[config.mk]
export PLATFORM = ihp-sg13g2
export DESIGN_NAME = cache
export DESIGN_NICKNAME = d
export VERILOG_FILES = /design/src/rtl/cache_pkg.sv /design/src/rtl/cache_backing_mem.sv /design/src/rtl/cache.sv
export SDC_FILE = /design/constraint.sdc
export NUM_CORES = 1
export LEC_CHECK = 0
export BUFFER_PORTS_ARGS = -buffer_cell sg13g2_buf_2
export CAP_MARGIN = 20
export CORE_UTILIZATION = 25
export DETAILED_ROUTE_END_ITERATION = 7
export GPL_ROUTABILITY_DRIVEN = 0
export PLACE_DENSITY_LB_ADDON = 0.12
export SETUP_SLACK_MARGIN = 0.3
export SLEW_MARGIN = 20
export SYNTH_ARGS = -nofsm -noshare
export SYNTH_HDL_FRONTEND = slang
export SYNTH_SLANG_ARGS = --single-unit
export TNS_END_PERCENT = 50
[constraint.sdc]
create_clock -name clk -period 3.6 [get_ports clk]
set_input_delay 0.18 -clock clk [delete_from_list [all_inputs] [get_ports clk]]
set_output_delay 0.18 -clock clk [all_outputs]
set_load 0.05 [all_outputs]
[src/rtl/cache_pkg.sv]
// Shared geometry, state encoding and backing-memory fill rule for the
// direct-mapped read-only cache.
package cache_pkg;

  localparam int LINE_SIZE       = 32;
  localparam int NUM_LINES       = 8;
  localparam int WORDS_PER_BLOCK = 4;
  localparam int MEM_LATENCY     = 4;

  localparam int OFFSET_W = $clog2(WORDS_PER_BLOCK);
  localparam int INDEX_W  = $clog2(NUM_LINES);
  localparam int TAG_W    = LINE_SIZE - OFFSET_W - INDEX_W;
  localparam int CNT_W    = $clog2(MEM_LATENCY + 1);

  localparam logic [LINE_SIZE-1:0] MEM_FILL = 32'hDEAD_BEEF;

  typedef enum logic [1:0] {
    IDLE     = 2'd0,
    MEM_READ = 2'd1,
    UPDATE   = 2'd2
  } state_t;

  function automatic logic [LINE_SIZE-1:0] mem_word(input logic [LINE_SIZE-1:0] a);
    return a ^ MEM_FILL;
  endfunction

endpackage

[src/rtl/cache_backing_mem.sv]
// Backing memory model: returns the whole block containing req_addr.
// Contents are a pure function of the address, so there is no storage.
module cache_backing_mem
  import cache_pkg::*;
(
  input  logic [LINE_SIZE-1:0]                       req_addr,
  output logic [WORDS_PER_BLOCK-1:0][LINE_SIZE-1:0]  block
);

  always_comb begin
    for (int w = 0; w < WORDS_PER_BLOCK; w++) begin
      block[w] = mem_word({req_addr[LINE_SIZE-1:OFFSET_W], OFFSET_W'(w)});
    end
  end

endmodule

[src/rtl/cache.sv]
// Direct-mapped read-only cache: combinational hit path, fixed-latency
// refill of a whole block from the embedded backing memory on a miss.
module cache
  import cache_pkg::*;
(
  output logic                 busywait,
  output logic [LINE_SIZE-1:0] data,
  input  logic                 reset,
  input  logic                 clk,
  input  logic [LINE_SIZE-1:0] address
);

  // Handshake: the requester holds address; data is valid in any cycle
  // where busywait is low and reset is low.
  state_t                 state_q, state_d;
  logic [CNT_W-1:0]       cnt_q, cnt_d;
  logic [LINE_SIZE-1:0]   req_addr_q;
  logic [NUM_LINES-1:0]   valid_q;
  logic [TAG_W-1:0]       tag_q  [NUM_LINES];
  logic [WORDS_PER_BLOCK-1:0][LINE_SIZE-1:0] data_q [NUM_LINES];

  logic [OFFSET_W-1:0]    offset;
  logic [INDEX_W-1:0]     index;
  logic [TAG_W-1:0]       tag;
  logic [INDEX_W-1:0]     req_index;
  logic [TAG_W-1:0]       req_tag;
  logic                   hit;
  logic                   latch_req;
  logic                   fill;
  logic [WORDS_PER_BLOCK-1:0][LINE_SIZE-1:0] fill_block;

  assign offset    = address[OFFSET_W-1:0];
  assign index     = address[OFFSET_W +: INDEX_W];
  assign tag       = address[LINE_SIZE-1 -: TAG_W];
  assign req_index = req_addr_q[OFFSET_W +: INDEX_W];
  assign req_tag   = req_addr_q[LINE_SIZE-1 -: TAG_W];

  // An unknown address resolves to a miss rather than an X hit.
  assign hit = ((valid_q[index] && (tag_q[index] == tag)) === 1'b1);

  cache_backing_mem u_mem (
    .req_addr (req_addr_q),
    .block    (fill_block)
  );

  always_comb begin
    state_d   = state_q;
    cnt_d     = cnt_q;
    busywait  = 1'b0;
    data      = '0;
    latch_req = 1'b0;
    fill      = 1'b0;
    case (state_q)
      IDLE: begin
        if (hit) begin
          data = data_q[index][offset];
        end else begin
          busywait  = 1'b1;
          latch_req = 1'b1;
          cnt_d     = '0;
          state_d   = MEM_READ;
        end
      end
      MEM_READ: begin
        busywait = 1'b1;
        if (cnt_q == CNT_W'(MEM_LATENCY - 1)) begin
          cnt_d   = '0;
          state_d = UPDATE;
        end else begin
          cnt_d = cnt_q + 1'b1;
        end
      end
      UPDATE: begin
        busywait = 1'b1;
        fill     = 1'b1;
        state_d  = IDLE;
      end
      default: state_d = IDLE;
    endcase
    if (reset) begin
      busywait  = 1'b0;
      data      = '0;
      latch_req = 1'b0;
      fill      = 1'b0;
    end
  end

  always_ff @(posedge clk) begin
    if (reset) begin
      state_q <= IDLE;
      cnt_q   <= '0;
      valid_q <= '0;
    end else begin
      state_q <= state_d;
      cnt_q   <= cnt_d;
      if (fill) valid_q[req_index] <= 1'b1;
    end
  end

  // Line storage needs no reset; valid_q alone qualifies it.
  always_ff @(posedge clk) begin
    if (latch_req) req_addr_q <= address;
    if (fill) begin
      tag_q[req_index]  <= req_tag;
      data_q[req_index] <= fill_block;
    end
  end

endmodule

==> metrics.txt, run 1 <==
P_leak=around 6700 nW; number of nets with antenna violations after routing=0; syn avg cell area=about 24 µm²; RSZ-0062 raised after global routing=no; CP startpoint kind=primary input; # setup viols final=0; drt wl/cell=~37 µm; pins over their fanout limit=0; final hold vios=0; first-pass GRT wire length=between 100 and 150 mm; Metal4 GRT Util=0%; Max Clock Freq=between 300 and 400 MHz; CTS tree=done; n_taps=0; Initial Util=25.16%; initial antenna violation count=0; Synth Flop Type=dfrbpq_1; Pins Over Slew Limit=0; crit path DAT=~2.8 ns; setup TNS=0 ns; Worst EP required=roughly 3.4 ns; CP Class=primary input to output pin; Seq/Total Area, Yosys=approximately three fifths; Worst Skew=between 0.009 and 0.01 ns; Max IR drop VDD=7.118 mV; Antenna Diode Count=0; max-cap violations=0; Synth Register Bits=~440; hold_buf cts=0; status=complete, no violations; Worst-path clk slew=0.03 ns; I/O pin total=67; Total GRT Usage=5.817%; PortBufs=66; GRT Metal2 Usage=roughly an eighth; cell taking the most area after synthesis=dfrbpq_1; worst hold slack=0.1012 ns; number of global-route vias before repair=13.83k; Synth Instances=between 1.5k and 2k; via count=about 12k; DR vias/cell=roughly 5.8; Routed Wire Length=around 79 mm; Die ar.=about 180000 µm²; top cells by area, synth=dfrbpq_1 59%, mux2_1 14%, mux4_1 9.7%; first-pass iteration count of the detailed router=4; Top Usage Layer GRT=Metal2; Synth warnings=1; Unique masters post-synth=30; NumNets Final=about 2.2k; grt total ovfl=0; Tmin final=roughly 3 ns; root buffer cell=buf_16; H-Tree Depth=3; crit-path max FO=8; post-DP HPWL=59.06 mm; Longest Clk Path Bufs=3; Clk Latency, worst-skew pair=roughly 0.30 ns; initial drt markers=339; Syn Std Cell Area=around 37000 µm²; nature of the critical path endpoint=output pin; Synth top area share=58.91%; Chip Height=418.9 µm; reg-to-reg setup timing slack=approximately 1.2 ns; Rel. slew slack=about 68%; Post-CTS Resized=0; Post-CTS Setup Inserts=0; Area Overhead vs Synth=18.50%; Placement Rows=between 100 and 150; Hold Crit Class=primary input to register; Slew @ Worst Pin=0.8001 ns; drc violations=0; largest net degree at the start of global routing=9; Tcrit/Tclk final=roughly 83%; # clock sinks=roughly 440; share of layout cells above drive strength 1=under 10%; Die Wd=~420 µm; core area=roughly 150000 µm²; GR Util Metal3=10.58%; most frequent cells in the layout=443 x dfrbpq_1, 443 x tiehi, 292 x mux2_1; power per cell area=263.5 nW/µm²; Final Util=between 20% and 30%; number of buffers created by CTS=65
[metrics by stage]
stage          cells  power, mW  setup slack (ns)  cell area (µm²)
2_1_floorplan   1964      7.240             1.700            40050
3_3_place_gp    2075      7.395            0.4419            40660
3_5_place_dp    2075      7.395            0.4875            40660
4_1_cts         2141      11.59            0.5241            43650
5_1_grt         2141      11.82            0.3228            43650
6_report        2141      11.50            0.6225            43650
[synthesized netlist by cell type (6+ instances only)]
cell and instances:
buf_2 36, and2_1 17, nand4_1 6, buf_1 102, nand2_1 218, nor3_1 10, inv_1 15, xnor2_1 25
mux2_1 292, buf_8 15, mux4_1 94, dfrbpq_1 443, o21ai_1 163, nand2b_1 13, a21oi_1 35
[flip-flops by register name (all words and copies together) (netlist names)]
name,flops
cnt_q,3
data_q,184
tag_q,216
valid_q,8
state_q,2
req_addr_q,30
[cell families (layout without fill, tap and decap cells)]
kind of cell,after synthesis,count (layout),synth area share (%)
xor gates and xnor gates,27,27,1.064
AOI/OAI and AO/OA,201,201,4.975
DFF,443,443,58.91
buffers and inverters,176,353,4.709
other,1,443,0.01970
and+or+nand+nor,286,286,6.107
muxes,388,388,24.21
[where the power goes]
group	switching, mW	internal (mW)	total (mW)
combinational	0.290	0.220	0.510
clock	1.50	2.66	4.17
sequential	0.0501	6.77	6.82
[metal layers]
layer,share of wire [%],wire [µm]
Metal2,50,39620
Metal3,49,38830
Metal4,0.34,267
Metal5,0,0
[critical path, cell delays in order]
cell and delay (ns):
buf_2 0.16, buf_8 0.15, buf_1 0.23, buf_1 0.38, buf_1 0.40, buf_1 0.36, buf_1 0.33, mux4_1 0.30
nand2_1 0.04, a21oi_1 0.09, buf_2 0.16
[final timing paths]
check	depth (start not counted)	to	from
worst min register to register	1	data_q[3][100]	data_q[3][100]
worst min-delay path	2	req_addr_q[24]	address[24]
worst max register to register	10	req_addr_q[17]	tag_q[2][14]
worst max-delay path	11	data[11]	address[2]
[final cells by class]
class,instances,area [µm²]
tie cells,443,3215
inverters,16,88.91
repair buffers,271,2259
multi-input cells,902,13390
clock buffers,66,2994
flip-flops and latches,443,21700
fillers,9507,102800
Note: power is estimated with default switching activity, not from simulation.
==> inputs of run 2 (changes only) <==
==> constraint.sdc (replaced) <==
create_clock -name clk -period 2.9 [get_ports clk]
set_input_delay 0.145 -clock clk [delete_from_list [all_inputs] [get_ports clk]]
set_output_delay 0.145 -clock clk [all_outputs]
set_load 0.05 [all_outputs]
==> run 2 against run 1 <==
Effect of this change: clock skew barely moved; critical path depth rose by 2; combinational power rose by 26%; utilization rose by 0.40 points; via count rose by 0.78%; sequential power rose by 24%; largest power group unchanged; highest routed layer unchanged.
==> metrics.txt, run 2 (synthesized netlist as in run 1, its figures left out) <==
Chip Height=418.9 µm (unchanged); initial antenna violation count=0 (unchanged); Tmin final=2.360 ns; Seq pwr share=59.5% (+0.2 points); Hold Path Stages=2 (unchanged); core area=146400 µm² (unchanged); share of layout cells above drive strength 1=9.125% (+1.2 points); max incr delay on CP=0.22 ns (-0.18 ns); max-cap violations=0 (unchanged); Total GRT Usage=5.778% (-0.039 points); Clk Latency, worst-skew pair=0.29 ns (about the same); worst slack at placement=0.05976 ns (-0.4278 ns); pins over their fanout limit=0 (unchanged); Slew @ Worst Pin=0.5447 ns (-0.2554 ns); Metal4 GRT Util=0% (unchanged); reg-to-reg setup timing slack=0.80 ns (-0.39 ns); Placement Rows=101 (unchanged); Area Overhead vs Synth=20.07%; Antenna Diode Count=0 (unchanged); CTS tree=done; reg-to-reg endpoint=req_addr_q[17]; Logic pwr share=4.5% (about the same); Worst setup startpoint=address[4]; number of global-route vias before repair=13.86k (+0.20%); Regs by FF count=tag_q (216), data_q (184), req_addr_q (30); Worst EP required=2.76 ns (-0.66 ns); largest reg by FF count=tag_q; Die Wd=418.9 µm (unchanged); # setup viols final=0 (unchanged); # clock sinks=443 (unchanged); power per cell area=321.8 nW/µm² (+22%); initial drt markers=371 (+9.4%); Clk pwr share=36.0% (-0.3 points); crit path cell chain=buf_4 > buf_8 > buf_1 > buf_4 > mux2_1 > mux4_1 > xor2_1 > nor4_2 > nand4_1 > buf_8 > buf_4 > a21oi_1 > buf_8; root buffer cell=buf_16; number of nets with antenna violations after routing=0 (unchanged); NumNets Final=2193 (+0.78%); Initial Util=25.16% (unchanged); total power=14.23 mW (+24%); final hold vios=0 (unchanged); number of flip-flops in the largest register=216 (unchanged); first-pass iteration count of the detailed router=4 (unchanged); CP Class=primary input to output pin; R2R depth=12 (+2); most frequent cells in the layout=443 x tiehi, 442 x dfrbpq_1, 291 x mux2_1; commonest non-fill, non-tap cell in the layout=tiehi; grt total ovfl=0 (unchanged); largest net degree at the start of global routing=9 (unchanged); internal power=11.95 mW (+24%); setup ws final=0.5402 ns (-0.08230 ns); reg2reg start=tag_q[3][19]; Switch Pwr=2.278 mW (+24%); Hold Crit Class=primary input to register; P_leak=6640 nW (-0.24%); Die ar.=175400 µm² (unchanged); Longest Clk Path Bufs=3 (unchanged); Routed Wire Length=78.12 mm (-0.75%); drt wl/cell=36.18 µm (-1.6%); Final Util=30.21% (+0.40 points); status=complete, no violations; Pins Over Slew Limit=0 (unchanged); H-Tree Depth=3 (unchanged); first-pass GRT wire length=113.7 mm (-0.47%); RSZ-0062 raised after global routing=yes; I/O pin total=67 (unchanged); GRT Metal2 Usage=12.92% (+0.092 points); n_taps=0 (unchanged); drc violations=0 (unchanged); post-DP HPWL=58.09 mm (-1.7%); via count=12.44k (+0.78%); CP max stage cell=nand4_1; Worst-path clk slew=0.03 ns (about the same); CP startpoint kind=primary input; GR Util Metal3=10.37% (-0.21 points); Tcrit/Tclk final=between 80% and 90%; nature of the critical path endpoint=output pin; crit-path max FO=8 (unchanged); Hold Path Origin=reset; Top Usage Layer GRT=Metal2; Rel. slew slack=78.28% (+10 points); Max Clock Freq=423.8 MHz; Worst Skew=0.009489 ns (-0.0003265 ns); DR vias/cell=5.760 (about the same); Max IR drop VDD=10.25 mV (+44%); setup TNS=0 ns (unchanged); number of buffers created by CTS=65 (unchanged); PortBufs=66 (unchanged); crit path DAT=2.21 ns (-0.59 ns); Sw Share=16.00% (about the same); worst hold path endpoint=valid_q[7]
## run 2: changes by cell type in the layout (fill, tap and decap cells not counted), moves of 10 or more
| cell | previous run | this run |
|---|---|---|
| a21oi_2 | 0 | 10 |
| buf_4 | 8 | 22 |
| a21oi_1 | 35 | 25 |
| buf_8 | 5 | 24 |
| buf_2 | 84 | 66 |
## run 2: final cells by class
| cell class | instances | area [µm²] |
|---|---|---|
| fill | 9461 | 102200 |
| sequential | 443 | 21700 |
| multi-input combinational | 902 | 13450 |
| tie | 443 | 3215 |
| clock buffer | 65 | 2948 |
| timing repair buffer | 288 | 2809 |
| inverter | 16 | 88.91 |
| clock inverter | 2 | 16.33 |
## run 2: power groups by stage
stage / Clock (mW) / Sequential, mW / Combinational (mW)
floorplan: 0 / 8.48 / 0.503
global placement: 0 / 8.53 / 0.649
detailed placement: 0 / 8.53 / 0.648
CTS: 5.21 / 8.46 / 0.651
global route: 5.44 / 8.47 / 0.715
finish: 5.13 / 8.46 / 0.641
## run 2: metrics by stage
| step | instance area (µm²) | hold slack (ns) | std cells |
|---|---|---|---|
| after CTS | 43920 | 0.009750 | 2157 |
| after detailed placement | 40880 | 0.2662 | 2089 |
| after global routing | 44230 | 0.01300 | 2159 |
| after floorplan | 40050 | 0.2541 | 1964 |
| final | 44230 | 0.06452 | 2159 |
| after global placement | 40880 | 0.2652 | 2089 |
## run 2: how the worst max path moves through the flow
stage,end,depth (start not counted)
floorplan,data[23],11
global placement,data[6],13
detailed placement,data[5],13
CTS,data[6],14
global route,data[16],11
finish,data[16],13
## run 2: what timing repair did
item	CTS	global route
cloned	0	0
resized for setup	15	47
pin swaps	1	10
setup buffers	0	2
hold buffers	1	0
hold endpoints to repair	1	0
setup endpoints to repair	28	28
## run 2: metal layers
layer | part of all wire [%] | routed length (µm)
Metal2 | 51 | 39770
Metal3 | 49 | 38070
Metal4 | 0.35 | 270
Metal5 | 0 | 0
## run 2: critical path: cells and delay by family
kind,cells,cell delay (ns)
buffers and inverters,7,0.98
AOI/OAI and AO/OA,1,0.13
muxes,2,0.39
xor gates and xnor gates,1,0.13
and+or+nand+nor,2,0.41
==> inputs of run 3 (changes only) <==
==> constraint.sdc (replaced) <==
create_clock -name clk -period 2.2 [get_ports clk]
set_input_delay 0.11 -clock clk [delete_from_list [all_inputs] [get_ports clk]]
set_output_delay 0.11 -clock clk [all_outputs]
set_load 0.05 [all_outputs]
==> run 3 against run 2 <==
Effect of this change: the run now ends with setup timing unresolved; critical path depth unchanged; global-route usage is 0.086 points higher; combinational power up 43%; critical path type is now register to output pin; largest power group unchanged.
==> metrics.txt, run 3 (synthesized netlist as in run 1, its figures left out) <==
status=finished with violations; failing checks=setup timing; Worst Skew=0.01318 ns (+0.003695 ns); Rel. slew slack=82.50% (+4.2 points); Initial Util=25.16% (unchanged); Pins Over Slew Limit=0 (unchanged); Area Overhead vs Synth=24.98%; crit-path max FO=8 (unchanged); largest reg by FF count=tag_q; root buffer cell=buf_16; P_leak=6570 nW (-1.1%); max-cap violations=0 (unchanged); GR Util Metal3=10.47% (+0.10 points); crit path DAT=2.20 ns (about the same); total power=18.91 mW (+33%); Hold Crit Class=primary input to register; I/O pin total=67 (unchanged); setup ws final=-0.1136 ns (-0.6537 ns); Antenna Diode Count=0 (unchanged); Worst-path clk slew=0.03 ns (about the same); DR vias/cell=5.674 (-1.5%); setup TNS=-2.322 ns (-2.322 ns); Metal4 GRT Util=0% (unchanged); grt total ovfl=0 (unchanged); Regs by FF count=tag_q (216), data_q (184), req_addr_q (30); core area=146400 µm² (unchanged); number of flip-flops in the largest register=216 (unchanged); share of layout cells above drive strength 1=11.44% (+2.3 points); Tmin final=~2.3 ns; Die ar.=175400 µm² (unchanged); CTS tree=done; number of fill cells=9354 (-1.1%); number of buffers created by CTS=65 (unchanged); final hold vios=0 (unchanged); power per cell area=410.8 nW/µm² (+28%); post-DP HPWL=59.45 mm (+2.4%); n_taps=0 (unchanged); Hold Path Origin=address[23]; Die Wd=418.9 µm (unchanged); Total GRT Usage=5.864% (+0.086 points); NumNets Final=2264 (+3.2%); Max Clock Freq=between 400 and 500 MHz; GRT Metal2 Usage=13.18% (+0.26 points); CP Class=register to output pin; RSZ-0062 raised after global routing=yes; # setup viols final=33 (+33); largest net degree at the start of global routing=9 (unchanged); Post-Place Cells=2139 (+2.4%); commonest non-fill, non-tap cell in the layout=tiehi; Chip Height=418.9 µm (unchanged); Routed Wire Length=79.16 mm (+1.3%); pins over their fanout limit=0 (unchanged); number of global-route vias before repair=14.19k (+2.4%); DP Area=41810 µm² (+2.3%); first-pass iteration count of the detailed router=4 (unchanged); CP startpoint kind=register; number of nets with antenna violations after routing=0 (unchanged); Worst setup startpoint=tag_q[5][16]; reg2reg start=tag_q[7][10]; H-Tree Depth=3 (unchanged); drt wl/cell=35.51 µm (-1.9%); CP max stage cell=mux4_1; first-pass GRT wire length=115.7 mm (+1.8%); crit path cell chain=mux2_1 > mux4_1 > xnor2_1 > nand3_1 > buf_4 > nor4_2 > buf_1 > nand4_1 > buf_4 > buf_16 > buf_16 > a21oi_2 > buf_8; Tcrit/Tclk final=105.2%; drc violations=0 (unchanged); via count=12.65k (+1.7%); Placement Rows=101 (unchanged); Clk Latency, worst-skew pair=0.30 ns (about the same); most frequent cells in the layout=443 x tiehi, 442 x dfrbpq_1, 292 x mux2_1; Max IR drop VDD=6.010 mV (-41%); post-route cell area=46040 µm² (+4.1%); initial drt markers=428 (+15%); PortBufs=66 (unchanged); Top Usage Layer GRT=Metal2; Longest Clk Path Bufs=3 (unchanged); max incr delay on CP=0.25 ns (+0.03 ns); nature of the critical path endpoint=output pin; non-filler cells, final=2229 (+3.2%); # clock sinks=443 (unchanged); Slew @ Worst Pin=0.4387 ns (-0.1060 ns); initial antenna violation count=0 (unchanged); Worst EP required=2.09 ns (-0.67 ns)
run 3: layer usage:
layer | vias to the layer above | wire (µm)
Metal5 | - | 0
Metal2 | 5808 | 40400
Metal4 | 0 | 304
Metal3 | 29 | 38460
Metal1 | 6810 | -
run 3: layout make-up:
type,count,area [µm²],share of cell area (%)
Timing Repair Buffer,359,4471,9.710
Multi-Input combinational cell,902,13570,29.47
Tie cell,443,3215,6.983
Inverter,16,88.91,0.1931
Clock buffer,66,2994,6.502
Sequential cell,443,21700,47.14
run 3: power breakdown:
group	switching (mW)	internal [mW]
logic	0.489	0.429
clock network	2.47	4.36
registers	0.0825	11.1
total	3.04	15.9
run 3: worst paths after layout:
path | cells past startpoint | end | slack, ns
max reg2reg | 17 | req_addr_q[10] | 0.09
min reg2reg | 1 | data_q[3][98] | 0.27
min | 2 | req_addr_q[23] | 0.05
max | 13 | data[11] | -0.11
run 3: per-stage QoR:
step	hold WS [ns]	utilization (%)	worst slack, ns
after CTS	0.00006398	31.34	-0.2793
after global routing	0.002800	31.44	-0.3721
after floorplan	0.2412	-	0.4400
final	0.04543	31.44	-0.1136
after detailed placement	0.2675	28.56	-0.3313
after global placement	0.2639	28.56	-0.3413
run 3: repair_timing:
item,CTS,global route
endpoints found under the setup margin,74,143
hold buffers,14,0
setup buffers,5,5
hold endpoints to repair,14,0
resized for setup,110,14
pin swaps,12,7
run 3: critical path, delay by kind of cell, from the launching register on:
kind	cells	cell delay, ns
AOI/OAI and AO/OA	1	0.08
xor gates and xnor gates	1	0.15
buffers and inverters	6	0.68
DFF	1	0.18
muxes	2	0.38
and+or+nand+nor	3	0.44
